## config.mk

```make
export PLATFORM = ihp-sg13g2
export DESIGN_NAME = reg_file_2w_flat
export DESIGN_NICKNAME = d
export VERILOG_FILES = /design/src/rtl/reg_file_pkg.sv /design/src/rtl/reg_file_2w_if.sv /design/src/rtl/reg_scoreboard.sv /design/src/rtl/reg_file_2w.sv /design/src/flat_wrapper.sv
export SDC_FILE = /design/constraint.sdc
export NUM_CORES = 2
export LEC_CHECK = 0
export BUFFER_PORTS_ARGS = -buffer_cell sg13g2_buf_2
export CAP_MARGIN = 40
export CORE_ASPECT_RATIO = 0.8
export CORE_UTILIZATION = 50
export CTS_CLUSTER_SIZE = 4
export DETAILED_ROUTE_END_ITERATION = 7
export GPL_TIMING_DRIVEN = 0
export PLACE_DENSITY = 0.67
export SLEW_MARGIN = 20
export SYNTH_ARGS = -nofsm -noshare
export SYNTH_HDL_FRONTEND = slang
export SYNTH_SLANG_ARGS = --single-unit
```

## constraint.sdc

```tcl
create_clock -name clk -period 54.7 [get_ports clk]
set_input_delay 8.205 -clock clk [delete_from_list [all_inputs] [get_ports clk]]
set_output_delay 8.205 -clock clk [all_outputs]
set_load 0.005 [all_outputs]
```

## src/rtl/reg_file_pkg.sv

```systemverilog
// -----------------------------------------------------------------------------
// reg_file_pkg
// Shared constants for the dual-write register file and its busy scoreboard.
//   DATA_W_DEF / ADDR_W_DEF : default register width and address width
//   REG_ZERO                : address of the hardwired-zero register
//   PORT4_WINS              : when both write ports hit the same register in
//                             one cycle, port 4 (load writeback) is kept
// -----------------------------------------------------------------------------
package reg_file_pkg;

    localparam int DATA_W_DEF = 32;
    localparam int ADDR_W_DEF = 5;

    localparam int REG_ZERO = 0;

    // The load result is the younger producer, so it overrides the ALU result.
    localparam bit PORT4_WINS = 1'b1;

endpackage : reg_file_pkg

```

## src/rtl/reg_file_2w_if.sv

```systemverilog
// -----------------------------------------------------------------------------
// reg_file_2w_if
// Bundles the read, write and issue signals of the dual-write register file.
//   master : decode / writeback side (drives addresses, data, enables, issue)
//   slave  : register file side (returns read data and busy flags)
// Signals:
//   A1, A2        read addresses          RD1, RD2     read data
//   BUSY1, BUSY2  pending-producer flags
//   WE3, A3, WD3  ALU writeback port      WE4, A4, WD4 load writeback port
//   ISS, ISS_A    issue strobe and destination register
// -----------------------------------------------------------------------------
interface reg_file_2w_if
    import reg_file_pkg::*;
#(
    parameter int DATA_W = DATA_W_DEF,
    parameter int ADDR_W = ADDR_W_DEF
);

    logic [ADDR_W-1:0] A1;
    logic [ADDR_W-1:0] A2;
    logic [DATA_W-1:0] RD1;
    logic [DATA_W-1:0] RD2;
    logic              BUSY1;
    logic              BUSY2;

    logic              WE3;
    logic [ADDR_W-1:0] A3;
    logic [DATA_W-1:0] WD3;

    logic              WE4;
    logic [ADDR_W-1:0] A4;
    logic [DATA_W-1:0] WD4;

    logic              ISS;
    logic [ADDR_W-1:0] ISS_A;

    modport master (
        output A1, A2, WE3, A3, WD3, WE4, A4, WD4, ISS, ISS_A,
        input  RD1, RD2, BUSY1, BUSY2
    );

    modport slave (
        input  A1, A2, WE3, A3, WD3, WE4, A4, WD4, ISS, ISS_A,
        output RD1, RD2, BUSY1, BUSY2
    );

endinterface : reg_file_2w_if

```

## src/rtl/reg_scoreboard.sv

```systemverilog
// -----------------------------------------------------------------------------
// reg_scoreboard
// One busy bit per register, marking registers whose producer has issued but
// not yet written back. Decode reads two flags to detect RAW hazards.
// Ports:
//   clk, reset      clock, asynchronous active-high reset (clears all bits)
//   iss, iss_a      issue strobe and destination: sets busy[iss_a]
//   we3, a3         ALU writeback: clears busy[a3]
//   we4, a4         load writeback: clears busy[a4]
//   a1, a2          read addresses
//   busy1, busy2    busy[a1], busy[a2] (combinational)
// Optional: REG_FILE_BYPASS_EN makes a same-cycle write (without a same-cycle
// issue to that register) read as not busy.
// -----------------------------------------------------------------------------
module reg_scoreboard
    import reg_file_pkg::*;
#(
    parameter int ADDR_W = ADDR_W_DEF
) (
    input  logic              clk,
    input  logic              reset,
    input  logic              iss,
    input  logic [ADDR_W-1:0] iss_a,
    input  logic              we3,
    input  logic [ADDR_W-1:0] a3,
    input  logic              we4,
    input  logic [ADDR_W-1:0] a4,
    input  logic [ADDR_W-1:0] a1,
    input  logic [ADDR_W-1:0] a2,
    output logic              busy1,
    output logic              busy2
);

    localparam int DEPTH = 1 << ADDR_W;

    // Register 0 can never become busy.
    localparam logic [DEPTH-1:0] LIVE_MASK = ~(DEPTH'(1) << REG_ZERO);

    logic [DEPTH-1:0] busy;
    logic [DEPTH-1:0] set_mask;
    logic [DEPTH-1:0] clr_mask;
    logic [DEPTH-1:0] busy_next;

    always_comb begin
        set_mask = iss ? (DEPTH'(1) << iss_a) : '0;
        clr_mask = (we3 ? (DEPTH'(1) << a3) : '0) | (we4 ? (DEPTH'(1) << a4) : '0);
        // Set is applied after clear: a new producer issued in the same cycle
        // as the old one writes back keeps the register busy.
        busy_next = ((busy & ~clr_mask) | set_mask) & LIVE_MASK;
    end

    // NOTE: sequential state uses non-blocking assignments so every flop
    // samples pre-edge values regardless of process evaluation order.
    always_ff @(posedge clk or posedge reset) begin
        if (reset) begin
            busy <= '0;
        end else begin
            busy <= busy_next;
        end
    end

    always_comb begin
        // NOTE: outputs get a default first so no path leaves them unassigned,
        // which would otherwise infer a latch.
        busy1 = busy[a1];
        busy2 = busy[a2];
`ifdef REG_FILE_BYPASS_EN
        if (clr_mask[a1] && !set_mask[a1]) busy1 = 1'b0;
        if (clr_mask[a2] && !set_mask[a2]) busy2 = 1'b0;
`endif
    end

endmodule : reg_scoreboard

```

## src/rtl/reg_file_2w.sv

```systemverilog
// -----------------------------------------------------------------------------
// reg_file_2w
// 2-read / 2-write register file with a per-register busy scoreboard.
// Register 0 is hardwired to zero; writes to it are dropped.
// Ports:
//   clk    rising-edge clock
//   reset  asynchronous active-high reset: registers -> RESET_VAL, busy -> 0
//   bus    reg_file_2w_if.slave: combinational reads (RD1/RD2, BUSY1/BUSY2),
//          clocked writes on ports 3 (ALU) and 4 (load), issue strobe
// Parameters: DATA_W, ADDR_W (depth = 2**ADDR_W), RESET_VAL.
// Optional: REG_FILE_BYPASS_EN forwards same-cycle write data to the read
// ports (port 4 before port 3) and hides busy for same-cycle writebacks.
// -----------------------------------------------------------------------------
module reg_file_2w
    import reg_file_pkg::*;
#(
    parameter int                DATA_W    = DATA_W_DEF,
    parameter int                ADDR_W    = ADDR_W_DEF,
    parameter logic [DATA_W-1:0] RESET_VAL = '0
) (
    input logic         clk,
    input logic         reset,
    reg_file_2w_if.slave bus
);

    localparam int                DEPTH  = 1 << ADDR_W;
    localparam logic [ADDR_W-1:0] ZERO_A = ADDR_W'(REG_ZERO);

    logic [DATA_W-1:0] regs [DEPTH];

    logic wr3;
    logic wr4;

    assign wr3 = bus.WE3 && (bus.A3 != ZERO_A);
    assign wr4 = bus.WE4 && (bus.A4 != ZERO_A);

    // NOTE: the whole array is reset asynchronously because reset must clear
    // every register immediately; this forces flops rather than a RAM macro.
    always_ff @(posedge clk or posedge reset) begin
        if (reset) begin
            for (int i = 0; i < DEPTH; i++) begin
                regs[i] <= RESET_VAL;
            end
        end else if (PORT4_WINS) begin
            // Later non-blocking assignment to the same entry takes effect.
            if (wr3) regs[bus.A3] <= bus.WD3;
            if (wr4) regs[bus.A4] <= bus.WD4;
        end else begin
            if (wr4) regs[bus.A4] <= bus.WD4;
            if (wr3) regs[bus.A3] <= bus.WD3;
        end
    end

    always_comb begin
        bus.RD1 = (bus.A1 == ZERO_A) ? '0 : regs[bus.A1];
`ifdef REG_FILE_BYPASS_EN
        if (bus.A1 != ZERO_A) begin
            if (bus.WE4 && bus.A4 == bus.A1) begin
                bus.RD1 = bus.WD4;
            end else if (bus.WE3 && bus.A3 == bus.A1) begin
                bus.RD1 = bus.WD3;
            end
        end
`endif
    end

    always_comb begin
        bus.RD2 = (bus.A2 == ZERO_A) ? '0 : regs[bus.A2];
`ifdef REG_FILE_BYPASS_EN
        if (bus.A2 != ZERO_A) begin
            if (bus.WE4 && bus.A4 == bus.A2) begin
                bus.RD2 = bus.WD4;
            end else if (bus.WE3 && bus.A3 == bus.A2) begin
                bus.RD2 = bus.WD3;
            end
        end
`endif
    end

    reg_scoreboard #(
        .ADDR_W (ADDR_W)
    ) u_scoreboard (
        .clk   (clk),
        .reset (reset),
        .iss   (bus.ISS),
        .iss_a (bus.ISS_A),
        .we3   (bus.WE3),
        .a3    (bus.A3),
        .we4   (bus.WE4),
        .a4    (bus.A4),
        .a1    (bus.A1),
        .a2    (bus.A2),
        .busy1 (bus.BUSY1),
        .busy2 (bus.BUSY2)
    );

endmodule : reg_file_2w

```

## src/flat_wrapper.sv

```systemverilog
// flat-port wrapper written by rule: the top's interface ports become plain ports
module reg_file_2w_flat import reg_file_pkg::*;
#(
    parameter int                DATA_W    = DATA_W_DEF,
    parameter int                ADDR_W    = ADDR_W_DEF,
    parameter logic [DATA_W-1:0] RESET_VAL = '0
)
  (clk, reset, bus_A1, bus_A2, bus_WE3, bus_A3, bus_WD3, bus_WE4, bus_A4, bus_WD4, bus_ISS, bus_ISS_A, bus_RD1, bus_RD2, bus_BUSY1, bus_BUSY2);
  reg_file_2w_if #(.DATA_W(DATA_W), .ADDR_W(ADDR_W)) bus_i ();
  input logic clk;
  input logic reset;
  input wire logic [$bits(bus_i.A1)-1:0] bus_A1;
  input wire logic [$bits(bus_i.A2)-1:0] bus_A2;
  input wire logic [$bits(bus_i.WE3)-1:0] bus_WE3;
  input wire logic [$bits(bus_i.A3)-1:0] bus_A3;
  input wire logic [$bits(bus_i.WD3)-1:0] bus_WD3;
  input wire logic [$bits(bus_i.WE4)-1:0] bus_WE4;
  input wire logic [$bits(bus_i.A4)-1:0] bus_A4;
  input wire logic [$bits(bus_i.WD4)-1:0] bus_WD4;
  input wire logic [$bits(bus_i.ISS)-1:0] bus_ISS;
  input wire logic [$bits(bus_i.ISS_A)-1:0] bus_ISS_A;
  output wire logic [$bits(bus_i.RD1)-1:0] bus_RD1;
  output wire logic [$bits(bus_i.RD2)-1:0] bus_RD2;
  output wire logic [$bits(bus_i.BUSY1)-1:0] bus_BUSY1;
  output wire logic [$bits(bus_i.BUSY2)-1:0] bus_BUSY2;
  assign bus_i.A1 = bus_A1;
  assign bus_i.A2 = bus_A2;
  assign bus_i.WE3 = bus_WE3;
  assign bus_i.A3 = bus_A3;
  assign bus_i.WD3 = bus_WD3;
  assign bus_i.WE4 = bus_WE4;
  assign bus_i.A4 = bus_A4;
  assign bus_i.WD4 = bus_WD4;
  assign bus_i.ISS = bus_ISS;
  assign bus_i.ISS_A = bus_ISS_A;
  assign bus_RD1 = bus_i.RD1;
  assign bus_RD2 = bus_i.RD2;
  assign bus_BUSY1 = bus_i.BUSY1;
  assign bus_BUSY2 = bus_i.BUSY2;
  reg_file_2w #(.DATA_W(DATA_W), .ADDR_W(ADDR_W), .RESET_VAL(RESET_VAL)) u_core (.clk(clk), .reset(reset), .bus(bus_i));
endmodule
```

Word level (Yosys, flattened, before mapping)
Index checks and enable logic that the tools add are counted.

storage, ports and cells
  register bits after elaboration = 1055
  latch bits = 0
  memory bits (writable) = 0
  bits in read-only memories = 0
  input port bits = 94
  output and inout bits = 66
  memories = 0

operators by class
  add/subtract/negate cells = 0
  multiply operators = 0
  divide/modulo/power cells = 0
  magnitude comparators = 8
  equality and inequality tests = 0
  shifts and indexed selects = 3
  multiplexer cells = 23
  bitwise logic cells = 8
  reduce and logical (&&, ||, !) cells = 8

operators with widths
  kind                                                         number
  bitwise mux 1024 bit                                         2
  2-to-1 mux 1024 bit                                          2
  2-to-1 mux 32 bit                                            11
  binary-select mux 32 bit (select 5 bit)                      2
  demux 32 bit (select 5 bit)                                  2
  left shift 1 x 5 -> 32 bit (first input constant)            3
  bitwise OR 32 bit                                            2
  bitwise AND 32 bit                                           1
  NOT 32 bit                                                   1
  >= comparator 6 bit (second input constant)                  4
  NOT 5 -> 6 bit                                               4
  less-than comparator 5 x 6 -> 1 bit (second input constant)  2
  less-than comparator 6 x 1 -> 1 bit (second input constant)  2
  binary-select mux 1 bit (select 5 bit)                       2
  logical NOT 5 bit                                            2
  nonzero test 5 bit                                           2
  logical AND 1 bit                                            4
  2-to-1 mux 1 bit                                             2

Longest topological paths before layout
  depth in word-level cells = 9
  gate-level depth with buffers = 10
  mapped depth without buffers = 5

Modules after synthesis
A second synthesis with hierarchy kept.

unflattened totals
  cells, all modules = 7491
  area, all modules = 133611.5 µm²

by module, submodules not included
  module          times used  cells each  area each (µm²)  seq. area each (µm²)
  reg_file_2w     1           7253        129573.7         48596.9
  reg_scoreboard  1           238         4037.8           1518.7

Worst setup path after synthesis
Ideal clock, no wire load.

  path kind = input to output
  start = input port bus_A1[1]
  end = output port bus_BUSY1
  arrival = 9.128 ns
  setup slack = 37.367 ns
  stages = 6
  buffers on the path = 3
  cell sequence = buf_4 buf_8 buf_4 mux4_1 mux4_1 mux2_1

on the way
  longest elaborated chain between the ends = 2

ends and longest elaborated chain
  item                                    line                  RTL
  from (decl)                             flat_wrapper.sv:12    input wire logic [$bits(bus_i.A1)-1:0] bus_A1;
  binary-select mux 1 bit (select 5 bit)  reg_scoreboard.sv:65  busy1 = busy[a1];
  2-to-1 mux 1 bit (implied by the code)  reg_scoreboard.sv:65
  to (decl)                               flat_wrapper.sv:24    output wire logic [$bits(bus_i.BUSY1)-1:0] bus_BUSY1;

No other way between the ends. The select of a mux whose other input is x is not followed.

Final worst setup path
  start = input port bus_A1[0]
  end = output port bus_RD1[30]

on the way
  longest elaborated chain between the ends = 5

ends and longest elaborated chain
  item                                                  line                RTL
  NOT 5 -> 6 bit (implied by the code)                  reg_file_2w.sv:55   bus.RD1 = (bus.A1 == ZERO_A) ? '0 : regs[bus.A1];
  binary-select mux 32 bit (select 5 bit)               reg_file_2w.sv:55
  2-to-1 mux 32 bit (implied by the code) (2 in a row)  reg_file_2w.sv:55
  2-to-1 mux 32 bit (*)                                 reg_file_2w.sv:55
  to (decl)                                             flat_wrapper.sv:22  output wire logic [$bits(bus_i.RD1)-1:0] bus_RD1;

Every way passes the cells marked *; elsewhere a longest branch is shown, timed or not. The select of a mux whose other input is x is not followed.

==> run metrics <==
dpl hpwl 515.2 mm; n_taps 0; worst-margin pin slew between 800 and 900 ps; post-route cell area ~150,000 µm²; Initial Util 50.37%; synth unique cells 36; Iter 0 DRT Violations between 10,000 and 15,000; IO Pins 160; Critical Path Fanout Max 8; post-route ant nets 0; cell row count 119; Synth Warn # 1; max-cap violations 0; Cell Area, Placed approximately 140,000 µm²; Reg clk slew, reported paths approximately 20 ps; worst path required time approximately 47,000 ps; syn_nets between 7,000 and 8,000; global-route wire length before repair between 700 and 800 mm; Sum Neg Setup Slack 0 ps; endpoint class of the critical path primary output; RePlAce Congestion about 0.65; Core Box Area roughly 250,000 µm²; Total GRT Usage ~26%; routed wire length 608.8 mm; final worst slack around 35,000 ps; peak supply drop about 1.0 mV; unrepaired setup endpoints after global routing false; CTS Buffer Depth 4; RR Endpoint u_core.regs[155]; die area between 200,000 and 300,000 µm²; Critical R2R Launch u_core.regs[155]; post-layout min period slightly above 20,000 ps; IO Port Bufs 74; Via density approximately 8.6; crit start category input pin; FF-to-FF path depth 3; synthesis-to-layout area growth 18.77%; failing checks fanout limit; largest net degree at the start of global routing 17; fmax slightly below 50 MHz; routed len/inst ~70 µm; Layout fillers 12,740; Max-slew headroom between 60% and 70%; die height roughly 500 µm; CTS Buf Count approximately 340; Root Buffer Master buf_16; Pleak ~7700 nW; Setup crit end bus_RD1[30]; Hold Path Depth 2; GR Overflow Total 0; vias in the first global route 67,260; Tcrit/Tclk final 36.80%; worst setup slack after placement approximately 35,000 ps; Syn Std Cell Area between 100,000 and 150,000 µm²; Final nets ~9,000; max-fanout violation count 4; number of levels in the clock H-tree 6; 1st-pass router iterations 6; via count 75,410; Post-CTS Setup Bufs 0; Worst Skew 0 ps; post-synthesis instance total around 7,300; outcome finished, violations left; CTS tree done; Fin. Hold Viols 0; Worst-Skew Late Latency between 400 and 500 ps; hold_buf cts 0; fin. max-slew vios 0; CP Cell Sequence buf_2, buf_8, buf_8, buf_1, buf_4, buf_1, buf_2, buf_1, mux2_1, a22oi_1, nand2_1, buf_2; DRC 0; Seq cells post-synth just over 1,000; Die X 601.2 µm; Slowest-stage cell, CP buf_1; share of cells above drive strength 1 between 15 and 20%; Worst EP arrival around 12,000 ps; CTS Sinks slightly above 1,000; delay of the slowest critical-path stage about 640 ps; sequential area share after synthesis around two fifths; Hold Path Class flip-flop to flip-flop; Setup violations, final 0; number of gates resized after CTS 0; syn avg cell area 17.61 µm²; reg2reg setup slack about 54,000 ps; Crit Path Class input pin to primary output; power per cell area approximately 21 nW/µm²; initial antenna violation count 9; crit path from bus_A1[0]
routing by layer:
| metal | GRT usage, % | share of wire [%] | routed length, µm | up-vias |
|---|---|---|---|---|
| Metal5 | 6.740 | 8.6 | 52340 | - |
| Metal4 | 7.742 | 16 | 96540 | 1709 |
| Metal3 | 43.07 | 45 | 271200 | 8417 |
| Metal2 | 45.71 | 31 | 188700 | 35330 |
| Metal1 | - | - | - | 29950 |
synthesized netlist by cell type, drive strengths merged:
| cell | n | share of area, % |
|---|---|---|
| nand2b | 53 | 0.39 |
| and3 | 2 | 0.020 |
| nand4 | 7 | 0.059 |
| a22oi | 87 | 0.74 |
| nor2b | 572 | 4.0 |
| o21ai | 762 | 5.4 |
| or2 | 20 | 0.14 |
| a21o | 9 | 0.089 |
| or3 | 6 | 0.059 |
| nor2 | 389 | 2.3 |
| nor4 | 3 | 0.042 |
| mux4 | 464 | 14 |
| and2 | 380 | 2.7 |
| a21oi | 1258 | 9.9 |
| a221oi | 96 | 1.1 |
| or4 | 1 | 0.011 |
| nand3 | 17 | 0.12 |
| mux2 | 315 | 4.5 |
| inv | 38 | 0.16 |
| buf | 905 | 10 |
| nand2 | 814 | 4.6 |
| nand3b | 16 | 0.16 |
| nor3 | 43 | 0.48 |
| dfrbpq | 1023 | 39 |
worst min path at each step:
stage	from	end
floorplan	u_core.u_scoreboard.busy[25]	u_core.u_scoreboard.busy[25]
global placement	u_core.u_scoreboard.busy[28]	u_core.u_scoreboard.busy[28]
detailed placement	u_core.u_scoreboard.busy[31]	u_core.u_scoreboard.busy[31]
CTS	u_core.u_scoreboard.busy[31]	u_core.u_scoreboard.busy[31]
global route	u_core.u_scoreboard.busy[31]	u_core.u_scoreboard.busy[31]
finish	u_core.u_scoreboard.busy[31]	u_core.u_scoreboard.busy[31]
final cells by class:
| cell class | count | area [µm²] | share of cell area (%) |
|---|---|---|---|
| repair buffers | 1089 | 8691 | 5.707 |
| inverters | 38 | 210.5 | 0.1382 |
| clock buffers | 337 | 15290 | 10.04 |
| flip-flops and latches | 1023 | 50120 | 32.91 |
| plain buffers | 905 | 13020 | 8.551 |
| diodes | 16 | 87.09 | 0.05718 |
| multi-input cells | 5314 | 64880 | 42.60 |
| clock inverters | 1 | 5.443 | 0.003574 |
cells in the final DEF (no fill, tap or decap), drive strengths merged, types with 2 or more instances in the layout:
| master | n |
|---|---|
| nor4 | 3 |
| a221oi | 96 |
| mux4 | 464 |
| and3 | 2 |
| mux2 | 315 |
| or3 | 6 |
| nor3 | 43 |
| nand3b | 16 |
| or2 | 20 |
| a21o | 9 |
| nor2b | 572 |
| a21oi | 1258 |
| and2 | 380 |
| inv | 39 |
| nand3 | 17 |
| a22oi | 87 |
| antennanp | 16 |
| nand4 | 7 |
| nand2b | 53 |
| nor2 | 389 |
| o21ai | 762 |
| buf | 2331 |
| nand2 | 814 |
| dfrbpq | 1023 |
sequential cells by signal, summed over array words and instances (netlist names):
register	cells
u_core.regs	992
u_core.u_scoreboard.busy	31
logic make-up after synthesis:
group | synth area share [%]
simple gates | 15.14
mux | 18.25
compound gates | 17.21
buf+inv | 10.32
flops | 39.08
power breakdown:
| group | switching [mW] | internal [mW] | total [mW] |
|---|---|---|---|
| Combinational | 0.271 | 0.258 | 0.530 |
| Clock | 0.356 | 0.894 | 1.26 |
| Sequential | 0.125 | 1.26 | 1.38 |
| Total | 0.752 | 2.41 | 3.17 |
worst max-delay path: cells and delay by family:
kind	cells	cell delay [ps]
muxes	1	290
buffers and inverters	9	2920
and+or+nand+nor	1	260
AOI/OAI and AO/OA	1	220
through the flow:
step,power [mW],hold slack [ps],std cells,util [%]
2_1_floorplan,1.742,271.8,7280,-
3_3_place_gp,1.943,294.1,7354,50.64
3_5_place_dp,1.879,296.8,8366,53.76
4_1_cts,3.105,301.9,8704,59.77
5_1_grt,3.194,312.5,8708,59.80
6_report,3.167,309.2,8723,59.83
No activity file was read; power rests on OpenSTA's default activity.
